[config.mk]
export PLATFORM = asap7
export DESIGN_NAME = axis_read_seq
export DESIGN_NICKNAME = d
export VERILOG_FILES = /design/src/rtl/axis_read_seq.sv
export SDC_FILE = /design/constraint.sdc
export NUM_CORES = 1
export LEC_CHECK = 0
export BUFFER_PORTS_ARGS = -buffer_cell BUFx2_ASAP7_75t_R
export CORE_UTILIZATION = 57
export CORNER = TC
export CTS_CLUSTER_DIAMETER = 25
export DETAILED_ROUTE_END_ITERATION = 12
export PLACE_DENSITY = 0.8
export SLEW_MARGIN = 40
export SYNTH_ARGS = -nofsm -noshare
export SYNTH_HDL_FRONTEND = slang
export SYNTH_SLANG_ARGS = --single-unit
[constraint.sdc]
# times in ps, capacitances in fF
create_clock -name clk -period 700 [get_ports clk]
set_input_delay 140 -clock clk [delete_from_list [all_inputs] [get_ports clk]]
set_output_delay 140 -clock clk [all_outputs]
set_load 1 [all_outputs]
[src/rtl/axis_read_seq.sv]
// Descriptor sequencer: replays (addr, len) as SEL/ADDR/LEN config words to the
// stream read engine, then counts accepted output beats until the transfer completes.
module axis_read_seq #(
    parameter int unsigned CONFIG_ID     = 1,
    parameter int unsigned CONFIG_ADDR   = 23,
    parameter int unsigned CONFIG_DATA   = 24,
    parameter int unsigned CONFIG_AWIDTH = 5,
    parameter int unsigned CONFIG_DWIDTH = 32,
    parameter int unsigned TIMEOUT_WIDTH = 16
) (
    input  logic                     clk,
    input  logic                     rst_n,
    input  logic [CONFIG_DWIDTH-1:0] desc_addr,
    input  logic [CONFIG_DWIDTH-1:0] desc_len,
    input  logic                     desc_valid,
    output logic                     desc_ready,
    output logic [CONFIG_AWIDTH-1:0] cfg_addr,
    output logic [CONFIG_DWIDTH-1:0] cfg_data,
    output logic                     cfg_valid,
    input  logic                     mon_valid,
    input  logic                     mon_ready,
    output logic                     busy,
    output logic                     done,
    output logic                     error
);

    typedef enum logic [2:0] {
        S_IDLE,
        S_SEL,
        S_GAP,
        S_ADDR,
        S_LEN,
        S_STREAM,
        S_DONE
    } state_t;

    state_t                   state_q, state_d;
    logic [CONFIG_DWIDTH-1:0] addr_q, addr_d;
    logic [CONFIG_DWIDTH-1:0] len_q, len_d;
    logic [CONFIG_DWIDTH-1:0] cnt_q, cnt_d;
    logic [TIMEOUT_WIDTH-1:0] wd_q, wd_d;
    logic                     err_q, err_d;
    logic                     ready_q, ready_d;
    logic                     cfg_valid_q, cfg_valid_d;
    logic [CONFIG_AWIDTH-1:0] cfg_addr_q, cfg_addr_d;
    logic [CONFIG_DWIDTH-1:0] cfg_data_q, cfg_data_d;
    logic                     busy_q, busy_d;
    logic                     done_q, done_d;
    logic                     beat;
    logic                     counting;

    assign beat     = mon_valid & mon_ready;
    assign counting = (state_q == S_SEL) || (state_q == S_GAP) || (state_q == S_ADDR) ||
                      (state_q == S_LEN) || (state_q == S_STREAM);

    always_comb begin
        state_d = state_q;
        addr_d  = addr_q;
        len_d   = len_q;
        cnt_d   = cnt_q;
        wd_d    = wd_q;
        err_d   = err_q;

        // Saturate at len so early beats during the cfg words cannot overshoot.
        if (counting && beat && (cnt_q != len_q)) begin
            cnt_d = cnt_q + CONFIG_DWIDTH'(1);
        end

        unique case (state_q)
            S_IDLE: begin
                if (desc_valid && ready_q) begin
                    addr_d  = desc_addr;
                    len_d   = desc_len;
                    cnt_d   = '0;
                    wd_d    = '0;
                    err_d   = 1'b0;
                    state_d = (desc_len != '0) ? S_SEL : S_DONE;
                end
            end
            S_SEL:  state_d = S_GAP;
            S_GAP:  state_d = S_ADDR;
            S_ADDR: state_d = S_LEN;
            S_LEN:  state_d = S_STREAM;
            S_STREAM: begin
                if (cnt_d == len_q) begin
                    state_d = S_DONE;
                end else if (beat) begin
                    wd_d = '0;
                end else begin
                    wd_d = wd_q + TIMEOUT_WIDTH'(1);
                    if (wd_d == '1) begin
                        err_d   = 1'b1;
                        state_d = S_IDLE;
                    end
                end
            end
            S_DONE:  state_d = S_IDLE;
            default: state_d = S_IDLE;
        endcase
    end

    // Outputs are decoded from the next state so they appear registered in the state's cycle.
    always_comb begin
        ready_d     = (state_d == S_IDLE);
        busy_d      = (state_d != S_IDLE);
        done_d      = (state_d == S_DONE);
        cfg_valid_d = 1'b0;
        cfg_addr_d  = cfg_addr_q;
        cfg_data_d  = cfg_data_q;
        unique case (state_d)
            S_SEL: begin
                cfg_valid_d = 1'b1;
                cfg_addr_d  = CONFIG_AWIDTH'(CONFIG_ADDR);
                cfg_data_d  = CONFIG_DWIDTH'(CONFIG_ID);
            end
            S_ADDR: begin
                cfg_valid_d = 1'b1;
                cfg_addr_d  = CONFIG_AWIDTH'(CONFIG_DATA);
                cfg_data_d  = addr_q;
            end
            S_LEN: begin
                cfg_valid_d = 1'b1;
                cfg_addr_d  = CONFIG_AWIDTH'(CONFIG_DATA);
                cfg_data_d  = len_q;
            end
            default: ;
        endcase
    end

    always_ff @(posedge clk) begin
        if (!rst_n) begin
            state_q     <= S_IDLE;
            addr_q      <= '0;
            len_q       <= '0;
            cnt_q       <= '0;
            wd_q        <= '0;
            err_q       <= 1'b0;
            ready_q     <= 1'b0;
            cfg_valid_q <= 1'b0;
            cfg_addr_q  <= '0;
            cfg_data_q  <= '0;
            busy_q      <= 1'b0;
            done_q      <= 1'b0;
        end else begin
            state_q     <= state_d;
            addr_q      <= addr_d;
            len_q       <= len_d;
            cnt_q       <= cnt_d;
            wd_q        <= wd_d;
            err_q       <= err_d;
            ready_q     <= ready_d;
            cfg_valid_q <= cfg_valid_d;
            cfg_addr_q  <= cfg_addr_d;
            cfg_data_q  <= cfg_data_d;
            busy_q      <= busy_d;
            done_q      <= done_d;
        end
    end

    assign desc_ready = ready_q;
    assign cfg_valid  = cfg_valid_q;
    assign cfg_addr   = cfg_addr_q;
    assign cfg_data   = cfg_data_q;
    assign busy       = busy_q;
    assign done       = done_q;
    assign error      = err_q;

endmodule

==> results of run 1 <==
## Yosys cell counts (all sizes together)
cell / instances / area (um^2)
XOR2: 4 / 0.642
OA31: 1 / 0.219
BUF: 60 / 4.65
OA211: 76 / 8.86
AO21: 12 / 1.06
AOI211: 1 / 0.175
AOI221: 1 / 0.204
OR3: 38 / 3.35
AOI21: 3 / 0.350
NAND2: 92 / 8.05
AND5: 11 / 1.63
NOR2: 47 / 4.17
AND2: 23 / 2.07
OAI21: 8 / 0.933
AO33: 15 / 2.19
AO221: 10 / 1.46
AND4: 16 / 1.63
AND3: 34 / 2.97
NOR3: 2 / 0.321
OR2: 25 / 2.19
OR5: 14 / 1.63
XNOR2: 54 / 8.70
OA22: 1 / 0.146
AOI22: 1 / 0.146
OA222: 31 / 5.42
OA21: 13 / 1.33
AO22: 3 / 0.394
DFFHQN: 155 / 45.2
INV: 86 / 3.78
OAI22: 1 / 0.146
OR4: 28 / 2.86
## sequential cells by signal, indices dropped and copies added, names as in the netlist, 3 cells and up
name and count:
addr_q 32, cfg_addr 3, cfg_data 32, cnt_q 32
len_q 32, state_q 3, wd_q 16
## cell usage in the layout (no fill, tap or decap), drive strengths merged, types with 8 or more instances in the layout
cell type  instances
AND2              23
AND3              34
AND4              16
AND5              11
AO21              12
AO221             10
AO33              15
BUF              136
DFFHQN           155
INV               93
NAND2             92
NOR2              47
OA21              13
OA211             76
OA222             31
OAI21              8
OR2               25
OR3               38
OR4               28
OR5               14
XNOR2             54
## worst max-delay path: stages, from the launching register on
cell	delay [ps]
DFFHQNx1	69
XNOR2x2	39
AND4x1	31
AND5x1	43
AND3x1	49
AO21x2	67
OR4x1	45
AO21x1	25
AND5x1	43
AND4x1	40
AND2x4	36
NOR2x2	34
AO33x2	49
## final timing paths
check                           endpoint  slack (ps)  cells after the start
worst max-delay path            wd_q[15]         100                     12
worst min register to register     error          53                      1
worst max register to register  wd_q[15]         100                     12
worst min-delay path               error          53                      1
## report_power, final
part	internal (W)	switching, W	total (W)
Clock	0.000124	0.000130	0.000254
Sequential	0.000332	0.0000379	0.000370
Combinational	0.000154	0.000144	0.000299
## per-layer routing
metal | routed length [um] | vias to the layer above | part of all wire (%) | GRT usage, %
M7 | 0 | - | 0 | 0
M1 | - | 3272 | - | -
M6 | 0 | 0 | 0 | 0
M2 | 965 | 4631 | 38 | 27.8
M5 | 85 | 0 | 3.4 | 2.94
M3 | 1200 | 648 | 47 | 22.2
M4 | 287 | 107 | 11 | 3.69
## area by class of cell
type,count,area (um^2)
Fill cell,961,68.6
Multi-Input combinational cell,565,63.3
Sequential cell,155,45.2
Timing Repair Buffer,118,9.33
Inverter,86,3.81
Clock buffer,18,3.57
Clock inverter,14,3.31
Tap cell,104,3.03
## logic make-up (layout without fill, tap and decap cells)
kind of cell | after synthesis | count (layout) | share of synthesized area [%]
and+or+nand+nor | 330 | 330 | 26.4
buffers and inverters | 146 | 236 | 7.21
DFF | 155 | 155 | 38.7
AOI/OAI and AO/OA | 177 | 177 | 19.7
xor gates and xnor gates | 58 | 58 | 8.00
## per-stage QoR
step / cells / hold WS [ps] / total power (W)
2_1_floorplan: 866 / 51.9 / 0.000636
3_3_place_gp: 1024 / 54.3 / 0.000671
3_5_place_dp: 1027 / 54.1 / 0.000673
4_1_cts: 1059 / 54.0 / 0.000920
5_1_grt: 1060 / 57.3 / 0.000948
6_report: 1060 / 53.5 / 0.000923
==> impl_metrics.toml, run 1 <==
[outcome]
outcome = "finished, final reports clean"

[cts]
cts_buffer_depth = 2
cts_resized = 0
htree_levels = 4
path_clk_slew_ps = 19
numClockSinks = 155
clock_latency_ps = 90
numCtsBuffers = 17
post_cts.repair.setup_buffers = 0
ctsHoldBuffers = 0
cts_tree = "built"
clockRootBuffer = "BUFx4"

[timing]
slew_headroom_pct = 43.9
finalHoldViolations = 0
setup_viol = 0
finalWorstSetupSlack_ps = 99.5
final.setup_skew_ps = 10.7
period_share_pct = 85.8
grt_setup_unrepaired = "false"
worstMarginPinSlew_ps = 179
fin_setup_tns_ps = 0
slew_viol_final = 0
fin_crit_ps = 600
clock.fmax_ghz = 1.67

[placement]
hpwl_mm = 1.82
placed_area_um2 = 124
routabilityCongestion = 0.601
post-place-ws_ps = 112
io_buffers = 110

[grt]
grt_pass1_vias = 7733
grt_max_degree = 119
grt_usage_pct = 11.6
grt-ovfl-total = 0
grt_first_pass_wirelength_mm = 3.97

[synth]
syn_area_per_cell_um2 = 0.135
ys_types = 41
yosysSeqAreaShare_pct = 38.7
synth_nets = 935
ys.warnings.count = 1
synth-seq-cells = 155
syn_area_um2 = 117
netlist_instances = 866

[critical_path]
arrival_ps = 677
path_max_fanout = 24
reg2reg_from = "cnt_q[2]"
required_ps = 776
crit_path_start = "cnt_q[2]"
crit_path_end_kind = "register"
critical_path_class = "reg2reg"
crit_path_start_kind = "register"

[floorplanning]
die_height_um = 16.3
rows = 52
core_area_um2 = 200
boundaryPins = 111
start_util_pct = 58.4
dieArea_um2 = 266
die_w_um = 16.3

[drt]
drc_errors = 0
first_pass_iters = 4
post_drt_wl_per_cell_um = 2.39
ant_nets = 0
vias = 8658
drt-initial-drc-count = 283
via_per_inst = 8.17
drt_wl_total_mm = 2.53

[finish]
area_growth_pct = 12.5
fin_util_pct = 65.7
num_antenna_cells = 0
final_nets = 1012
drive_gt1_share_pct = 41.6
postLayoutCellArea_um2 = 132

[hold_path]
hp-start = "error"
hp-class = "reg2reg"

[power]
vdd_drop_max_mv = 2.95
power_density_nw_per_um2 = 7020
p_leak_nw = 122

[job]
drv_cap = 0
(Power assumes the default switching activity.)
==> inputs of run 2 (changes only) <==
- RECOVER_POWER: not set -> 50
- clock period: 700 -> 660 ps (I/O delays scaled with it)
==> impl_metrics.toml, run 2 (synthesis results as in run 1) <==
[critical_path]
critical_path_class = "reg2reg"
arrival_ps = 671
reg2reg_slack_ps = 66
path_max_fanout = 24
r2r_end = "wd_q[1]"
required_ps = 737
crit_path_start = "len_q[24]"
endpoint = "wd_q[1]"
crit_path_end_kind = "register"
reg2reg_from = "len_q[24]"
rr_worst_depth = 12
crit_path_start_kind = "register"

[floorplanning]
core_area_um2 = 200
die_height_um = 16.3
dieArea_um2 = 266
die_w_um = 16.3
rows = 52
start_util_pct = 58.4
boundaryPins = 111

[power]
power_frac_seq_pct = 39.1
power_frac_comb_pct = 32.0
clkPwrFrac_pct = 28.9
p_int_w = 0.000684
vdd_drop_max_mv = 2.99
power_density_nw_per_um2 = 7660
p_leak_nw = 121
switching_share_pct = 32.0
power.switching_w = 0.000323

[grt]
grt_usage_pct = 11.8
grt-ovfl-total = 0
grt_max_degree = 139
grt_pass1_vias = 7806
grt_first_pass_wirelength_mm = 4.02

[timing]
slew_viol_final = 81
period_share_pct = 90.0
setup_viol = 0
finalHoldViolations = 0
worstMarginPinSlew_ps = 377
slew_headroom_pct = -17.8
final.setup_skew_ps = 8.00
clock.fmax_ghz = 1.68
fin_crit_ps = 594
fin_setup_tns_ps = 0
finalWorstSetupSlack_ps = 66.0
grt_setup_unrepaired = "false"

[drt]
post_drt_wl_per_cell_um = 2.45
ant_nets = 0
first_pass_iters = 4
via_per_inst = 8.15
drt-initial-drc-count = 277
drc_errors = 0
drt_wl_total_mm = 2.60
vias = 8650

[placement]
post-place-ws_ps = 76.2
hpwl_mm = 1.84
routabilityCongestion = 0.619
io_buffers = 110

[cts]
numClockSinks = 155
post_cts.repair.setup_buffers = 0
cts_buffer_depth = 2
numCtsBuffers = 17
htree_levels = 4
cts_tree = "built"
cts_resized = 0
clockRootBuffer = "BUFx4"
ctsHoldBuffers = 0
path_clk_slew_ps = 19
clock_latency_ps = 87

[outcome]
failed_checks = "max-slew violations"
outcome = "finished, violations left"

[finish]
num_antenna_cells = 0
final_nets = 1014
area_growth_pct = 12.5
final_common_cell = "DFFHQNx1"
drive_gt1_share_pct = 41.7
layout.cells.most_common_list = "155 x DFFHQNx1, 113 x BUFx2, 92 x NAND2x1"

[job]
drv_cap = 0

[hold_path]
hp-class = "reg2reg"
## run 2: area by class of cell
cell class	instances	area, um^2
multi-input cells	565	63.3
well taps	104	3.03
inverters	86	3.81
flip-flops and latches	155	45.2
clock buffers	20	4.68
fillers	948	68.7
clock inverters	11	2.54
repair buffers	120	8.97
## run 2: worst max-delay path, cell delays in order, from the launching register on
cell	delay, ps
DFFHQNx1	83
XNOR2x1	32
AND4x1	33
AND5x1	42
AND3x1	48
AO21x2	66
OA31x2	47
OA211x2	27
AND5x2	41
AND5x2	41
AND2x4	34
NOR2x2	33
AO33x2	50
## run 2: stage by stage
step	utilization (%)	hold WS, ps	area, um^2	total power (W)	cells
6_report	65.7	54.3	131	0.00101	1061
5_1_grt	65.7	56.8	131	0.00103	1061
4_1_cts	65.7	55.1	132	0.00100	1060
3_5_place_dp	62.1	54.9	124	0.000716	1029
3_3_place_gp	61.8	54.1	124	0.000711	1023
2_1_floorplan	-	51.9	117	0.000675	866
## run 2: worst min path at each step
stage / depth (start not counted) / endpoint / startpoint / slack, ps
after CTS: 1 / error / error / 55
after global placement: 1 / error / error / 54
final: 1 / error / error / 54
after floorplan: 1 / error / error / 52
after global routing: 1 / error / error / 57
after detailed placement: 1 / error / error / 55
## run 2: power by group through the flow
| stage | clock network (W) | registers, W | logic [W] |
|---|---|---|---|
| after global placement | 0 | 0.000403 | 0.000308 |
| after floorplan | 0 | 0.000393 | 0.000282 |
| after global routing | 0.000301 | 0.000395 | 0.000335 |
| after CTS | 0.000292 | 0.000393 | 0.000315 |
| after detailed placement | 0 | 0.000404 | 0.000313 |
| final | 0.000291 | 0.000394 | 0.000322 |
## run 2: layer usage
metal | GRT usage [%] | routed length (um)
M3 | 22.6 | 1240
M5 | 3.28 | 101
M2 | 28.0 | 980
M6 | 0 | 0
M4 | 3.54 | 283
M7 | 0 | 0
==> inputs of run 3 (changes only) <==
- BUFFER_PORTS_ARGS: -buffer_cell BUFx2_ASAP7_75t_R -> not set
- DONT_BUFFER_PORTS: not set -> 1
- PLACE_DENSITY: 0.8 -> 0.75
- RECOVER_POWER: 50 -> not set
- clock period: 660 -> 583 ps (I/O delays scaled with it)
==> impl_metrics.toml, run 3 (synthesis results as in run 1) <==
[timing]
slew_viol_final = 0
slew_headroom_pct = 52.2
finalHoldViolations = 0
setup_viol = 0
fin_setup_tns_ps = 0
fin_crit_ps = 574
period_share_pct = 98.5
worstMarginPinSlew_ps = 153
final.setup_skew_ps = 9.19
grt_setup_unrepaired = "false"
clock.fmax_ghz = 1.74
finalWorstSetupSlack_ps = 8.63

[power]
clkPwrFrac_pct = 27.8
vdd_drop_max_mv = 2.73
power.switching_w = 0.000375
switching_share_pct = 34.0
p_leak_nw = 115
power_frac_comb_pct = 32.0
power_frac_seq_pct = 40.3
power_density_nw_per_um2 = 8800
p_int_w = 0.000726

[cts]
cts_buffer_depth = 2
cts_resized = 0
ctsHoldBuffers = 0
clock_latency_ps = 89
numCtsBuffers = 17
path_clk_slew_ps = 19
post_cts.repair.setup_buffers = 0
cts_tree = "built"
clockRootBuffer = "BUFx4"
numClockSinks = 155
htree_levels = 4

[grt]
grt_first_pass_wirelength_mm = 3.94
grt_max_degree = 134
grt_pass1_vias = 7546
grt-ovfl-total = 0
grt_usage_pct = 11.6

[finish]
final_common_cell = "DFFHQNx1"
area_growth_pct = 6.96
drive_gt1_share_pct = 35.3
final_cell_count_no_fill = 964
num_antenna_cells = 0
fill_cells = 951
layout.cells.most_common_list = "154 x DFFHQNx1, 92 x NAND2x1, 84 x INVx1"
final_nets = 916
fin_util_pct = 62.5

[floorplanning]
start_util_pct = 58.4
core_area_um2 = 200
die_height_um = 16.3
rows = 52
boundaryPins = 111
die_w_um = 16.3
dieArea_um2 = 266

[critical_path]
crit_path_end_kind = "register"
required_ps = 660
arrival_ps = 652
cpLargestDelayFamily = "simple AND/OR/NAND/NOR gates"
cpPeakStageDelay_ps = 65
crit_path_start_kind = "register"
path_buf_inv = 0
slowest_stage = "DFFHQNx1"
cpMostUsedCell = "OR3x1"
path_max_fanout = 18
reg2reg_from = "cnt_q[9]"
crit_path_start = "cnt_q[9]"
crit_chain = "OR5x1 > OR4x1 > OR2x2 > OR3x2 > OR3x1 > OR3x1 > XNOR2x1 > AND5x1 > AND4x1 > AND2x4 > NOR2x2 > AO33x2"
critical_path_class = "reg2reg"

[placement]
io_buffers = 0
routabilityCongestion = 0.619
hpwl_mm = 1.88
post-place-ws_ps = 27.4
dp_cells = 931

[hold_path]
hp-start = "rst_n"
hp-class = "in2reg"

[outcome]
outcome = "finished, final reports clean"

[drt]
vias = 8285
post_drt_wl_per_cell_um = 2.66
via_per_inst = 8.59
drt-initial-drc-count = 257
drt_wl_total_mm = 2.57
ant_nets = 0
first_pass_iters = 4
drc_errors = 0

[job]
drv_cap = 0
run 3: routing by layer:
metal  share of wire [%]  wire, um  GRT usage, %
M4                    11       285          4.05
M3                    48      1230          22.8
M5                   4.9       125          3.95
M2                    36       929          25.8
M6                     0         0             0
M7                     0         0             0
run 3: through the flow:
step / hold WS [ps] / total power, W / area (um^2)
2_1_floorplan: 51.9 / 0.000764 / 117
3_3_place_gp: 54.4 / 0.000791 / 117
3_5_place_dp: 54.0 / 0.000799 / 117
4_1_cts: 35.9 / 0.00110 / 125
5_1_grt: 33.0 / 0.00112 / 125
6_report: 34.5 / 0.00110 / 125
run 3: final cells by class:
class	instances	area (um^2)	share of cell area [%]
clock inverters	14	3.53	2.82
flip-flops and latches	155	45.2	36.2
inverters	86	3.81	3.04
repair buffers	22	2.60	2.08
well taps	104	3.03	2.43
clock buffers	18	3.57	2.86
multi-input cells	565	63.3	50.6
run 3: worst paths after layout:
| path | endpoint | slack, ps | cells after the start |
|---|---|---|---|
| worst max-delay path | wd_q[14] | 9 | 12 |
| worst min-delay path | busy | 35 | 1 |
| worst min register to register | error | 53 | 1 |
| worst max register to register | wd_q[14] | 9 | 12 |
run 3: power groups by stage:
| stage | combinational [W] | sequential (W) | clock (W) |
|---|---|---|---|
| 3_5_place_dp | 0.000344 | 0.000455 | 0 |
| 5_1_grt | 0.000364 | 0.000446 | 0.000315 |
| 4_1_cts | 0.000346 | 0.000443 | 0.000306 |
| 2_1_floorplan | 0.000319 | 0.000445 | 0 |
| 6_report | 0.000352 | 0.000443 | 0.000306 |
| 3_3_place_gp | 0.000336 | 0.000455 | 0 |
run 3: worst register-to-register path, stage by stage (launching register included):
cell and delay (ps):
DFFHQNx1 65, OR5x1 64, OR4x1 55, OR2x2 37
OR3x2 50, OR3x1 34, OR3x1 40, XNOR2x1 15
AND5x1 42, AND4x1 40, AND2x4 36, NOR2x2 34
AO33x2 55
